===== src/rtl/decoder_pkg.sv =====
// Shared widths, FSM state encoding and the index-to-one-hot helper
// for the one-hot strobe decoder.
package decoder_pkg;
  localparam int IDX_W = 3;
  localparam int OUT_W = 8;
  localparam int CNT_W = 8;

  typedef enum logic [1:0] {
    ST_IDLE   = 2'd0,
    ST_ACTIVE = 2'd1,
    ST_GAP    = 2'd2
  } state_t;

  function automatic logic [OUT_W-1:0] onehot(input logic [IDX_W-1:0] idx);
    logic [OUT_W-1:0] r;
    r      = '0;
    r[idx] = 1'b1;
    return r;
  endfunction
endpackage


===== src/rtl/onehot_strobe_decoder_if.sv =====
// Request handshake plus strobe outputs of the one-hot strobe decoder.
// Handshake: a request is taken on a rising edge where in_valid && in_ready;
// in_idx must be stable while in_valid is high; in_ready never depends on in_valid.
interface onehot_strobe_decoder_if;
  import decoder_pkg::*;

  logic             in_valid;
  logic [IDX_W-1:0] in_idx;
  logic             in_ready;
  logic [OUT_W-1:0] y;
  logic             busy;
  logic             done;
  state_t           state;

  modport master (output in_valid, in_idx,
                  input  in_ready, y, busy, done, state);
  modport slave  (input  in_valid, in_idx,
                  output in_ready, y, busy, done, state);
endinterface


===== src/rtl/onehot_dec_3to8.sv =====
// Purely combinational 3-bit index to 8-bit one-hot core.
module onehot_dec_3to8
  import decoder_pkg::*;
(
  input  logic [IDX_W-1:0] idx,
  output logic [OUT_W-1:0] y
);
  assign y = onehot(idx);
endmodule


===== src/rtl/onehot_strobe_decoder.sv =====
// Sequential 3-to-8 strobe decoder: each accepted index drives its one-hot line
// for HOLD cycles, then the bus idles for GAP cycles; one request may wait in a pending slot.
module onehot_strobe_decoder
  import decoder_pkg::*;
#(
  parameter int HOLD = 4,
  parameter int GAP  = 1
) (
  input  logic clk,
  input  logic rst,
  onehot_strobe_decoder_if.slave bus
);
  generate
    if (HOLD < 1 || HOLD > 255 || GAP < 0 || GAP > 255) begin : g_bad_param
      $error("onehot_strobe_decoder: HOLD must be 1..255 and GAP 0..255");
    end
  endgenerate

  localparam logic [CNT_W-1:0] HOLD_M1 = CNT_W'(HOLD - 1);
  localparam logic [CNT_W-1:0] GAP_M1  = CNT_W'((GAP > 0) ? GAP - 1 : 0);

  state_t           state, nxt_state;
  logic [CNT_W-1:0] cnt, nxt_cnt;
  logic [OUT_W-1:0] y_q, nxt_y, dec_y;
  logic             busy_q, done_q, nxt_done;
  logic             pend_valid;
  logic [IDX_W-1:0] pend_idx;
  logic             accept, have_next, load;
  logic [IDX_W-1:0] next_idx;

  assign accept    = bus.in_valid && !pend_valid;
  assign have_next = pend_valid || accept;
  // The pending entry is always older than a new request, so it goes first.
  assign next_idx  = pend_valid ? pend_idx : bus.in_idx;

  onehot_dec_3to8 u_dec (
    .idx (next_idx),
    .y   (dec_y)
  );

  always_comb begin
    nxt_state = state;
    nxt_cnt   = cnt;
    nxt_done  = 1'b0;
    load      = 1'b0;
    case (state)
      ST_IDLE: begin
        if (have_next) load = 1'b1;
      end
      ST_ACTIVE: begin
        if (cnt != '0) begin
          nxt_cnt = cnt - 1'b1;
        end else begin
          nxt_done = 1'b1;
          if (GAP > 0) begin
            nxt_state = ST_GAP;
            nxt_cnt   = GAP_M1;
          end else if (have_next) begin
            load = 1'b1;
          end else begin
            nxt_state = ST_IDLE;
          end
        end
      end
      ST_GAP: begin
        if (cnt != '0)     nxt_cnt   = cnt - 1'b1;
        else if (have_next) load     = 1'b1;
        else                nxt_state = ST_IDLE;
      end
      default: nxt_state = ST_IDLE;
    endcase
    if (load) begin
      nxt_state = ST_ACTIVE;
      nxt_cnt   = HOLD_M1;
    end
    nxt_y = load ? dec_y : ((nxt_state == ST_ACTIVE) ? y_q : '0);
  end

  always_ff @(posedge clk) begin
    if (rst) begin
      state      <= ST_IDLE;
      cnt        <= '0;
      y_q        <= '0;
      busy_q     <= 1'b0;
      done_q     <= 1'b0;
      pend_valid <= 1'b0;
      pend_idx   <= '0;
    end else begin
      state  <= nxt_state;
      cnt    <= nxt_cnt;
      y_q    <= nxt_y;
      busy_q <= (nxt_state != ST_IDLE);
      done_q <= nxt_done;
      // A load with an empty slot consumes this cycle's request directly.
      if (load && pend_valid) begin
        pend_valid <= 1'b0;
      end else if (accept && !load) begin
        pend_valid <= 1'b1;
        pend_idx   <= bus.in_idx;
      end
    end
  end

  assign bus.in_ready = !pend_valid;
  assign bus.y        = y_q;
  assign bus.busy     = busy_q;
  assign bus.done     = done_q;
  assign bus.state    = state;
endmodule


===== src/flat_wrapper.sv =====
// flat-port wrapper written by rule: the top's interface ports become plain ports
module onehot_strobe_decoder_flat import decoder_pkg::*;
#(
  parameter int HOLD = 4,
  parameter int GAP  = 1
)
  (clk, rst, bus_in_valid, bus_in_idx, bus_in_ready, bus_y, bus_busy, bus_done, bus_state);
  onehot_strobe_decoder_if bus_i ();
  input  logic clk;
  input  logic rst;
  input wire logic [$bits(bus_i.in_valid)-1:0] bus_in_valid;
  input wire logic [$bits(bus_i.in_idx)-1:0] bus_in_idx;
  output wire logic [$bits(bus_i.in_ready)-1:0] bus_in_ready;
  output wire logic [$bits(bus_i.y)-1:0] bus_y;
  output wire logic [$bits(bus_i.busy)-1:0] bus_busy;
  output wire logic [$bits(bus_i.done)-1:0] bus_done;
  output wire logic [$bits(bus_i.state)-1:0] bus_state;
  assign bus_i.in_valid = bus_in_valid;
  assign bus_i.in_idx = bus_in_idx;
  assign bus_in_ready = bus_i.in_ready;
  assign bus_y = bus_i.y;
  assign bus_busy = bus_i.busy;
  assign bus_done = bus_i.done;
  assign bus_state = bus_i.state;
  onehot_strobe_decoder #(.HOLD(HOLD), .GAP(GAP)) u_core (.clk(clk), .rst(rst), .bus(bus_i));
endmodule

===== config.mk =====
export PLATFORM = ihp-sg13g2
export DESIGN_NAME = onehot_strobe_decoder_flat
export DESIGN_NICKNAME = d
export VERILOG_FILES = /design/src/rtl/decoder_pkg.sv /design/src/rtl/onehot_strobe_decoder_if.sv /design/src/rtl/onehot_dec_3to8.sv /design/src/rtl/onehot_strobe_decoder.sv /design/src/flat_wrapper.sv
export SDC_FILE = /design/constraint.sdc
export NUM_CORES = 1
export LEC_CHECK = 0
export BUFFER_PORTS_ARGS = -buffer_cell sg13g2_buf_2
export CAP_MARGIN = 20
export CORE_MARGIN = 20
export CORE_UTILIZATION = 54
export DETAILED_ROUTE_END_ITERATION = 10
export PLACE_DENSITY = 0.8
export SLEW_MARGIN = 20
export SYNTH_ARGS = -nofsm -noshare
export SYNTH_HDL_FRONTEND = slang
export SYNTH_SLANG_ARGS = --single-unit

===== constraint.sdc =====
create_clock -name clk -period 3 [get_ports clk]
set_input_delay 0.15 -clock clk [delete_from_list [all_inputs] [get_ports clk]]
set_output_delay 0.15 -clock clk [all_outputs]
set_load 0.02 [all_outputs]

==> reports/qor.txt, run 1 <==
global routing usage on Metal2 = 14.7%
FF-to-FF Start = u_core.cnt[5]
CTS Sinks = 24
cell count after placement = 186
Mapped Cells = 144
GRT Max-Usage Layer = Metal2
final WL = 4370 um
maximum VDD drop = 0.00219 V
CP Max Fanout = 7
routability cong. = 0.504
antenna cells = 0
dominant synthesized flop cell = dfrbpq_1
Max Clk Rate = 745 MHz
reg2reg path depth = 5
Gate power share = 21.0%
Final Core Density = 68.9%
HPWL Detailed = 3480 um
Layout Cells excl Fill = 191
Post-CTS Setup Inserts = 0
sequential share of the synthesized area = 49.1%
commonest cells in the netlist = 24 x dfrbpq_1, 12 x a21oi_1, 11 x nand2_1
reg2reg end = u_core.bus.y[2]
clock power share = 13.2%
first-pass GRT wire length = 7020 um
hold slack = 0.197 ns
Num CTS Buffers = 5
Layout area overhead = 15.2%
Die Ht = 107 um
Cell Area, Synth = 2400 um^2
mean area per synthesized cell = 16.6 um^2
synth warn = 1
Psw = 0.000172 W
fin crit share = 44.8%
most frequent cell after synthesis = dfrbpq_1
pin count of the biggest net entering global routing = 9
worst hold start = rst
Req. time, crit path = 3.07 ns
placed cell area = 2710 um^2
n_taps = 0
Clk Latency, worst-skew pair = 0.20 ns
reg-to-reg setup timing slack = 1.66 ns
crit path launch type = flip-flop
final instance area = 2760 um^2
Power Internal = 0.000552 W
max cap viols = 0
GRT Resource Usage Total = 5.74%
nets@finish = 199
die area = 11400 um^2
CTS Hold Bufs = 0
Distinct cells, synth = 28
DR iter-0 viols = 121
top cells by area, synth = dfrbpq_1 49%, a21oi_1 4.5%, mux2_1 4.5%
outcome = finished, final reports clean
Sw Share = 23.7%
DR vias/cell = 6.06
crit path DAT = 1.41 ns
biggest area consumer among synthesized cells = dfrbpq_1
max-fanout violation count = 0
ANT nets after route = 0
post-synth top area share = 49.1%
crit-path cells = or4_1 -> o21ai_1 -> buf_1 -> nand4_1 -> a21oi_1
hold path depth = 3
initial core utilization = 59.8%
Static Leak = 86.1 nW
Root Driver = buf_2
Final Hold Vio Count = 0
average wire per cell in the routed design = 22.9 um
Crit Path Class = reg -> reg
CP endpoint kind = flip-flop
Largest delay share family, worst path = simple AND/OR/NAND/NOR gates
Hold EP = u_core.pend_idx[0]
Final TNS setup = 0 ns
min-delay worst type = in -> reg
vias in the first global route = 1198
Clock Path Buffers = 2
Power Density = 262 nW/um^2
PortBufs = 18
fin crit period = 1.34 ns
detailed-route DRC error count = 0
htree depth = 2
Std-Cell Rows = 16
Vias = 1157
TritonRoute pass-1 iters = 4
synthesized flop and latch total = 24
initial antenna violation count = 0
die width = 107 um
worst slew pin tran = 0.277 ns
RSZ-0062 raised after global routing = false
Core ar. = 4010 um^2
IO Pins = 19
grt Metal3 use = 8.55%
Critical path buffers and inverters = 1
critical path's largest stage delay = 0.31 ns
GRT overflow = 0
Metal4 Usage GRT = 0.569%
Sequential Power Share = 65.8%
CP max-delay cell = or4_1
CTS tree = built
share of cells above drive strength 1 = 14.1%
final setup fails = 0
clock-pin slew on the worst setup and hold paths = 0.07 ns
Worst Skew = 0.0119 ns
worst relative slew slack = 88.9%
Slew Limit Fails = 0
cts repair resizes = 0
[layer usage]
| layer | routed length, um | up-vias |
|---|---|---|
| Metal1 | - | 603 |
| Metal4 | 323 | 0 |
| Metal5 | 0 | - |
| Metal2 | 2220 | 497 |
| Metal3 | 1820 | 57 |
[through the flow]
stage | setup WS (ns) | total power (W)
finish | 1.66 | 0.000724
global route | 1.55 | 0.000757
CTS | 1.65 | 0.000726
detailed placement | 1.67 | 0.000632
global placement | 1.76 | 0.000627
floorplan | 1.94 | 0.000598
[worst max-delay path by stage]
stage	endpoint	cells past startpoint	from
2_1_floorplan	u_core.bus.y[3]	6	u_core.cnt[0]
3_3_place_gp	u_core.bus.y[5]	5	u_core.cnt[0]
3_5_place_dp	u_core.bus.y[5]	5	u_core.cnt[0]
4_1_cts	u_core.bus.y[5]	5	u_core.cnt[5]
5_1_grt	u_core.bus.y[2]	5	u_core.cnt[5]
6_report	u_core.bus.y[2]	5	u_core.cnt[5]
[state kept, by name (all words and copies together), names as in the netlist]
name / count
u_core.bus.busy: 1
u_core.bus.done: 1
u_core.bus.state: 2
u_core.bus.y: 8
u_core.cnt: 8
u_core.pend_idx: 3
u_core.pend_valid: 1
[cells by family after synthesis]
logic type | after synthesis | synth area share, %
other | 1 | 0.303
flip-flops | 24 | 49.1
AO/OA/AOI/OAI | 32 | 13.7
XOR/XNOR | 1 | 0.606
buffers and inverters | 12 | 3.94
multiplexers | 6 | 4.55
AND/OR/NAND/NOR | 68 | 27.8
[final cells by class]
cell class              instances  area (um^2)
inverters                       6         32.7
clock buffers                   5         45.4
flip-flops and latches         24         1180
tie cells                      24          174
repair buffers                 25          214
multi-input cells             107         1120
fillers                       214         1250
[worst reg2reg max path, delay by kind of cell, from the launching register on]
| family | cells | stage delay [ns] |
|---|---|---|
| buffers and inverters | 1 | 0.19 |
| AO/OA/AOI/OAI | 2 | 0.31 |
| AND/OR/NAND/NOR | 2 | 0.48 |
| flip-flops | 1 | 0.24 |
[layout by cell type (no fill, tap or decap)]
cell type / instances
nor2_1: 10
nand2b_1: 3
tiehi: 24
xor2_1: 1
o21ai_1: 10
or3_1: 3
a22oi_1: 2
a21oi_1: 12
a21o_1: 5
nor4_1: 3
or2_1: 1
or4_1: 4
buf_2: 23
nand4_1: 3
nor2b_1: 10
nand3_1: 7
mux2_1: 6
nor3_1: 5
and3_1: 5
a221oi_1: 1
buf_1: 7
a21oi_2: 2
and2_1: 1
inv_1: 6
nor4_2: 2
nand2_1: 11
dfrbpq_1: 24
[power by group through the flow]
stage | logic [W] | registers [W] | clock network, W
3_5_place_dp | 0.000148 | 0.000484 | 0
3_3_place_gp | 0.000144 | 0.000483 | 0
4_1_cts | 0.000149 | 0.000476 | 0.000101
2_1_floorplan | 0.000112 | 0.000487 | 0
6_report | 0.000152 | 0.000476 | 0.0000956
5_1_grt | 0.000168 | 0.000477 | 0.000112
(Power assumes the default switching activity.)
==> inputs of run 2 (changes only) <==
ABC_AREA = 1   (was not set)
clock period = 1.3 ns   (was 3 ns; I/O delays follow)
==> run 2 against run 1 <==
Critical path depth increased by 5. Combinational power grew to 2.7 times the previous value. First-iteration DRC count decreased by 29%. Via count decreased by 4.2%.
==> reports/qor.txt, run 2 <==
outcome = finished, final reports clean (unchanged)
Metal4 wire len = 85 um (was 323 um)
GRT overflow = 0 (unchanged)
most frequent cells in the layout = 26 x inv_1, 26 x nand2_1, 24 x buf_2, 24 x dfrbpq_1, 24 x tiehi (was 24 x dfrbpq_1, 24 x tiehi, 23 x buf_2)
nets@finish = 225 (was 199)
PortBufs = 18 (unchanged)
mean area per synthesized cell = 14.1 um^2 (was 16.6 um^2)
CP max-delay cell = dfrbpq_1 (was or4_1)
Num CTS Buffers = 5 (unchanged)
Req. time, crit path = 1.39 ns (was 3.07 ns)
CTS tree = built (unchanged)
Worst Skew = 0.00512 ns (was 0.0119 ns)
Levels on crit path = 10 (was 5)
ANT nets after route = 0 (unchanged)
CTS Sinks = 24 (unchanged)
die width = 106 um (was 107 um)
reg2reg path depth = 10 (was 5)
Overall Power = 0.00174 W (was 0.000724 W)
crit path launch type = flip-flop (unchanged)
DRT Metal2 WL = 2260 um (was 2220 um)
DR iter-0 viols = 86 (was 121)
Mapped Cells = 165 (was 144)
CP endpoint kind = flip-flop (unchanged)
htree depth = 2 (unchanged)
Hold EP = u_core.bus.state[0] (was u_core.pend_idx[0])
Layout area overhead = 18.5% (was 15.2%)
Core ar. = 3950 um^2 (was 4010 um^2)
synthesized flop and latch total = 24 (unchanged)
first-pass GRT wire length = 6470 um (was 7020 um)
commonest cells in the netlist = 26 x inv_1, 26 x nand2_1, 24 x dfrbpq_1 (was 24 x dfrbpq_1, 12 x a21oi_1, 11 x nand2_1)
cell count after placement = 207 (was 186)
reg2reg end = u_core.bus.y[3] (was u_core.bus.y[2])
Clock Path Buffers = 2 (unchanged)
initial core utilization = 58.8% (was 59.8%)
crit-path cells = nor2_2 -> nand2_2 -> nor2b_2 -> nand2_2 -> nand2_2 -> nand3_1 -> buf_2 -> nor3_1 -> nor2b_1 -> nor2b_1 (was or4_1 -> o21ai_1 -> buf_1 -> nand4_1 -> a21oi_1)
post-synth top area share = 50.7% (was 49.1%)
vias in the first global route = 1078 (was 1198)
maximum VDD drop = 0.00474 V (was 0.00219 V)
Cell Area, Synth = 2320 um^2 (was 2400 um^2)
worst relative slew slack = 91.6% (was 88.9%)
max cap viols = 0 (unchanged)
synth warn = 1 (unchanged)
RSZ-0062 raised after global routing = true (was false)
sequential share of the synthesized area = 50.7% (was 49.1%)
Static Leak = 85.0 nW (was 86.1 nW)
Clk Latency, worst-skew pair = 0.20 ns (about the same)
worst slew pin tran = 0.210 ns (was 0.277 ns)
Crit Path Class = reg -> reg (unchanged)
routability cong. = 0.498 (was 0.504)
Root Driver = buf_2 (unchanged)
IO Pins = 19 (unchanged)
share of cells above drive strength 1 = 14.7% (was 14.1%)
wire length on Metal3 = 1500 um (was 1820 um)
average wire per cell in the routed design = 17.7 um (was 22.9 um)
Max Clk Rate = 839 MHz (was 745 MHz)
Distinct cells, synth = 19 (was 28)
Die Ht = 106 um (was 107 um)
critical path's largest stage delay = 0.21 ns (was 0.31 ns)
DR top layer = Metal4 (unchanged)
min-delay worst type = in -> reg (unchanged)
detailed-route DRC error count = 0 (unchanged)
CP Max Fanout = 8 (was 7)
fin crit share = 91.7% (was 44.8%)
Layout Cells excl Fill = 217 (was 191)
dominant synthesized flop cell = dfrbpq_1 (unchanged)
hold path depth = 2 (was 3)
Std-Cell Rows = 16 (unchanged)
Slew Limit Fails = 0 (unchanged)
Critical path buffers and inverters = 1 (unchanged)
crit path DAT = 1.28 ns (was 1.41 ns)
final WL = 3840 um (was 4370 um)
Final Hold Vio Count = 0 (unchanged)
FF-to-FF Start = u_core.cnt[0] (was u_core.cnt[5])
worst hold start = rst (unchanged)
fin crit period = 1.19 ns (was 1.34 ns)
initial antenna violation count = 0 (unchanged)
Critical Path Most Common Cell = nand2_2
Largest delay share family, worst path = simple AND/OR/NAND/NOR gates (unchanged)
top cells by area, synth = dfrbpq_1 51%, nand2_1 8.1%, nor2b_1 7.0% (was dfrbpq_1 49%, a21oi_1 4.5%, mux2_1 4.5%)
TritonRoute pass-1 iters = 4 (unchanged)
DR vias/cell = 5.11 (was 6.06)
n_taps = 0 (unchanged)
final setup fails = 0 (unchanged)
die area = 11100 um^2 (was 11400 um^2)
CTS Hold Bufs = 0 (unchanged)
Vias = 1108 (was 1157)
antenna cells = 0 (unchanged)
biggest area consumer among synthesized cells = dfrbpq_1 (unchanged)
Setup crit start = u_core.cnt[0] (was u_core.cnt[5])
HPWL Detailed = 3080 um (was 3480 um)
reg-to-reg setup timing slack = 0.11 ns (was 1.66 ns)
GRT Resource Usage Total = 5.37% (was 5.74%)
pin count of the biggest net entering global routing = 9 (unchanged)
clock-pin slew on the worst setup and hold paths = 0.07 ns (about the same)
Power Density = 635 nW/um^2 (was 262 nW/um^2)
hold slack = 0.0369 ns (was 0.197 ns)
max-fanout violation count = 0 (unchanged)
Final Core Density = 69.6% (was 68.9%)
## run 2: cell types whose count changed after synthesis, moves of 5 or more
cell	delta
inv_1	+20
nand2_1	+15
nor2b_1	+8
nor3_1	+8
mux2_1	-6
o21ai_1	-6
a21o_1	-5
and3_1	-5
nand3_1	+5
## run 2: worst max path at each step
stage | to | slack (ns)
global route | u_core.bus.y[7] | -0.03
detailed placement | u_core.bus.y[1] | 0.07
global placement | u_core.bus.y[0] | 0.14
CTS | u_core.bus.y[1] | 0.05
floorplan | u_core.bus.y[1] | 0.23
finish | u_core.bus.y[3] | 0.11
## run 2: logic make-up after synthesis
| group | synth area share (%) |
|---|---|
| AO/OA/AOI/OAI | 5.47 |
| XOR/XNOR | 1.88 |
| buffers and inverters | 7.66 |
| flip-flops | 50.7 |
| other | 0.313 |
| AND/OR/NAND/NOR | 34.0 |
## run 2: what timing repair did
action	4_1_cts	5_1_grt
setup endpoints to repair	0	9
setup buffers	0	5
resized for setup	0	3
## run 2: routing by layer
layer   global-route usage (%)  up-vias
Metal1                       -      615
Metal2                    14.8      466
Metal3                    7.64       27
Metal4                       0        0
Metal5                       0        -
## run 2: area by class of cell
cell class	count	area [um^2]
fill	202	1200
sequential	24	1180
timing repair buffer	28	238
multi-input combinational	110	974
inverter	26	142
clock buffer	5	45.4
tie	24	174
## run 2: stage by stage
step                area [um^2]  setup slack (ns)  setup TNS, ns
floorplan                  2490             0.229              0
CTS                        2700            0.0518              0
global route               2750           -0.0272        -0.0663
finish                     2750             0.108              0
global placement           2650             0.140              0
detailed placement         2650            0.0734              0
## run 2: where the power goes
group / internal [W] / switching [W] / total (W)
combinational: 0.000142 / 0.000262 / 0.000404
sequential: 0.00109 / 0.0000305 / 0.00112
clock: 0.0000771 / 0.000147 / 0.000224
## run 2: worst register-to-register path, delay by kind of cell, from the launching register on
family	cells	stage delay [ns]
flops	1	0.21
simple gates	9	0.73
buf+inv	1	0.13
==> inputs of run 3 (changes only) <==
--- a/config.mk
+++ b/config.mk
@@ -9,5 +9,4 @@
 export BUFFER_PORTS_ARGS = -buffer_cell sg13g2_buf_2
 export CAP_MARGIN = 20
-export CORE_MARGIN = 20
 export CORE_UTILIZATION = 54
 export DETAILED_ROUTE_END_ITERATION = 10
==> constraint.sdc (replaced) <==
create_clock -name clk -period 1.3 [get_ports clk]
set_input_delay 0.26 -clock clk [delete_from_list [all_inputs] [get_ports clk]]
set_output_delay 0.26 -clock clk [all_outputs]
set_load 0.02 [all_outputs]
==> run 3 against run 2 <==
Non-clock buffer count fell by 4. Utilization fell by 0.69 points. First-iteration DRC count rose by 20%. Combinational power barely moved. Critical path type unchanged.
==> reports/qor.txt, run 3 (same netlist as run 2, synthesis figures left out) <==
pin count of the biggest net entering global routing = 9 (unchanged)
Metal4 wire len = 155 um (was 85 um)
initial antenna violation count = 0 (unchanged)
Die Ht = 101 um (was 106 um)
cell count after placement = 207 (unchanged)
Clock Path Buffers = 2 (unchanged)
HPWL Detailed = 3100 um (was 3080 um)
IO Pins = 19 (unchanged)
htree depth = 2 (unchanged)
average wire per cell in the routed design = 18.0 um (was 17.7 um)
Placement Setup Slack = 0.109 ns (was 0.0734 ns)
maximum VDD drop = 0.00314 V (was 0.00474 V)
Core ar. = 3950 um^2 (unchanged)
fin crit share = 90.0% (was 91.7%)
Max Clk Rate = 854 MHz (was 839 MHz)
antenna cells = 0 (unchanged)
Root Driver = buf_2 (unchanged)
max cap viols = 0 (unchanged)
initial core utilization = 58.8% (unchanged)
crit path DAT = 1.26 ns (was 1.28 ns)
CP max-delay cell = dfrbpq_1 (unchanged)
Final Core Density = 68.9% (was 69.6%)
commonest non-fill, non-tap cell in the layout = nand2_1
CTS Sinks = 24 (unchanged)
detailed-route DRC error count = 0 (unchanged)
crit path launch type = flip-flop (unchanged)
die width = 101 um (was 106 um)
Critical Path Most Common Cell = nand2_2 (unchanged)
PortBufs = 18 (unchanged)
filler cell count = 208 (was 202)
CP endpoint kind = flip-flop (unchanged)
worst slew pin tran = 0.224 ns (was 0.210 ns)
ANT nets after route = 0 (unchanged)
clock-pin slew on the worst setup and hold paths = 0.07 ns (about the same)
Crit Path Class = reg -> reg (unchanged)
worst relative slew slack = 91.1% (was 91.6%)
placed cell area = 2650 um^2 (unchanged)
GRT overflow = 0 (unchanged)
Req. time, crit path = 1.38 ns (was 1.39 ns)
Final TNS setup = 0 ns (unchanged)
DRT Metal2 WL = 2200 um (was 2260 um)
Worst Skew = 0.00490 ns (was 0.00512 ns)
Std-Cell Rows = 16 (unchanged)
TritonRoute pass-1 iters = 4 (unchanged)
crit-path cells = nor2_2 -> nand2_2 -> nor2b_2 -> nand2_2 -> nand2_2 -> nand3_1 -> buf_4 -> nor3_1 -> nor2b_1 -> nor2b_1 (was nor2_2 -> nand2_2 -> nor2b_2 -> nand2_2 -> nand2_2 -> nand3_1 -> buf_2 -> nor3_1 -> nor2b_1 -> nor2b_1)
Static Leak = 84.0 nW (was 85.0 nW)
share of cells above drive strength 1 = 15.5% (was 14.7%)
outcome = finished, final reports clean (unchanged)
Final Hold Vio Count = 0 (unchanged)
Slew Limit Fails = 0 (unchanged)
Vias = 1094 (was 1108)
wire length on Metal3 = 1470 um (was 1500 um)
vias in the first global route = 1101 (was 1078)
Layout area overhead = 17.3% (was 18.5%)
CTS tree = built (unchanged)
Num CTS Buffers = 5 (unchanged)
final setup fails = 0 (unchanged)
max-fanout violation count = 0 (unchanged)
most frequent cells in the layout = 26 x nand2_1, 25 x inv_1, 24 x tiehi (was 26 x inv_1, 26 x nand2_1, 24 x buf_2, 24 x dfrbpq_1, 24 x tiehi)
GRT Resource Usage Total = 5.87% (was 5.37%)
fin crit period = 1.17 ns (was 1.19 ns)
routability cong. = 0.473 (was 0.498)
final instance area = 2720 um^2 (was 2750 um^2)
Clk Latency, worst-skew pair = 0.20 ns (about the same)
first-pass GRT wire length = 6310 um (was 6470 um)
DR iter-0 viols = 103 (was 86)
critical path's largest stage delay = 0.22 ns (was 0.21 ns)
die area = 10100 um^2 (was 11100 um^2)
DR vias/cell = 5.14 (was 5.11)
nets@finish = 221 (was 225)
setup ws final = 0.129 ns (was 0.108 ns)
n_taps = 0 (unchanged)
min-delay worst type = in -> reg (unchanged)
Layout Cells excl Fill = 213 (was 217)
final WL = 3820 um (was 3840 um)
Power Density = 642 nW/um^2 (was 635 nW/um^2)
CP Max Fanout = 8 (unchanged)
## run 3: metal layers
layer   track usage, %  up-vias  part of all wire, %
Metal1               -      610                    -
Metal2            16.1      460                   58
Metal3            8.18       24                   38
Metal4           0.198        0                  4.1
Metal5               0        -                    0
## run 3: worst max-delay path, delay by kind of cell, from the launching register on
kind	cells	cell delay (ns)
flip-flops	1	0.22
AND/OR/NAND/NOR	9	0.74
buffers and inverters	1	0.11
## run 3: area by class of cell
type,instances,area (um^2),area share [%]
Clock buffer,5,45.4,1.67
Inverter,26,143,5.27
Multi-Input combinational cell,110,967,35.5
Sequential cell,24,1180,43.3
Tie cell,24,174,6.40
Timing Repair Buffer,24,214,7.87
## run 3: final timing paths
kind                       from                  end  slack [ns]  cells past startpoint
hold reg to reg   u_core.cnt[7]        u_core.cnt[7]        0.30                      2
hold / removal              rst  u_core.bus.state[0]        0.23                      2
setup reg to reg  u_core.cnt[0]      u_core.bus.y[7]        0.13                     10
setup / recovery  u_core.cnt[0]      u_core.bus.y[7]        0.13                     10
## run 3: repair_timing
action                     in CTS  in global routing
gates resized for setup         0                  5
hold buffers                    0                  0
setup endpoints to repair       0                 10
setup buffers                   0                  1
## run 3: metrics by stage
| stage | total power (W) | hold slack (ns) |
|---|---|---|
| after floorplan | 0.00142 | 0.255 |
| after global placement | 0.00150 | 0.270 |
| after detailed placement | 0.00152 | 0.281 |
| after CTS | 0.00174 | 0.218 |
| after global routing | 0.00183 | 0.224 |
| final | 0.00175 | 0.230 |
## run 3: power by group
group	total [W]	internal, W	switching [W]
sequential	0.00112	0.00109	0.0000304
combinational	0.000402	0.000138	0.000264
clock	0.000227	0.0000772	0.000150
total	0.00175	0.00130	0.000445
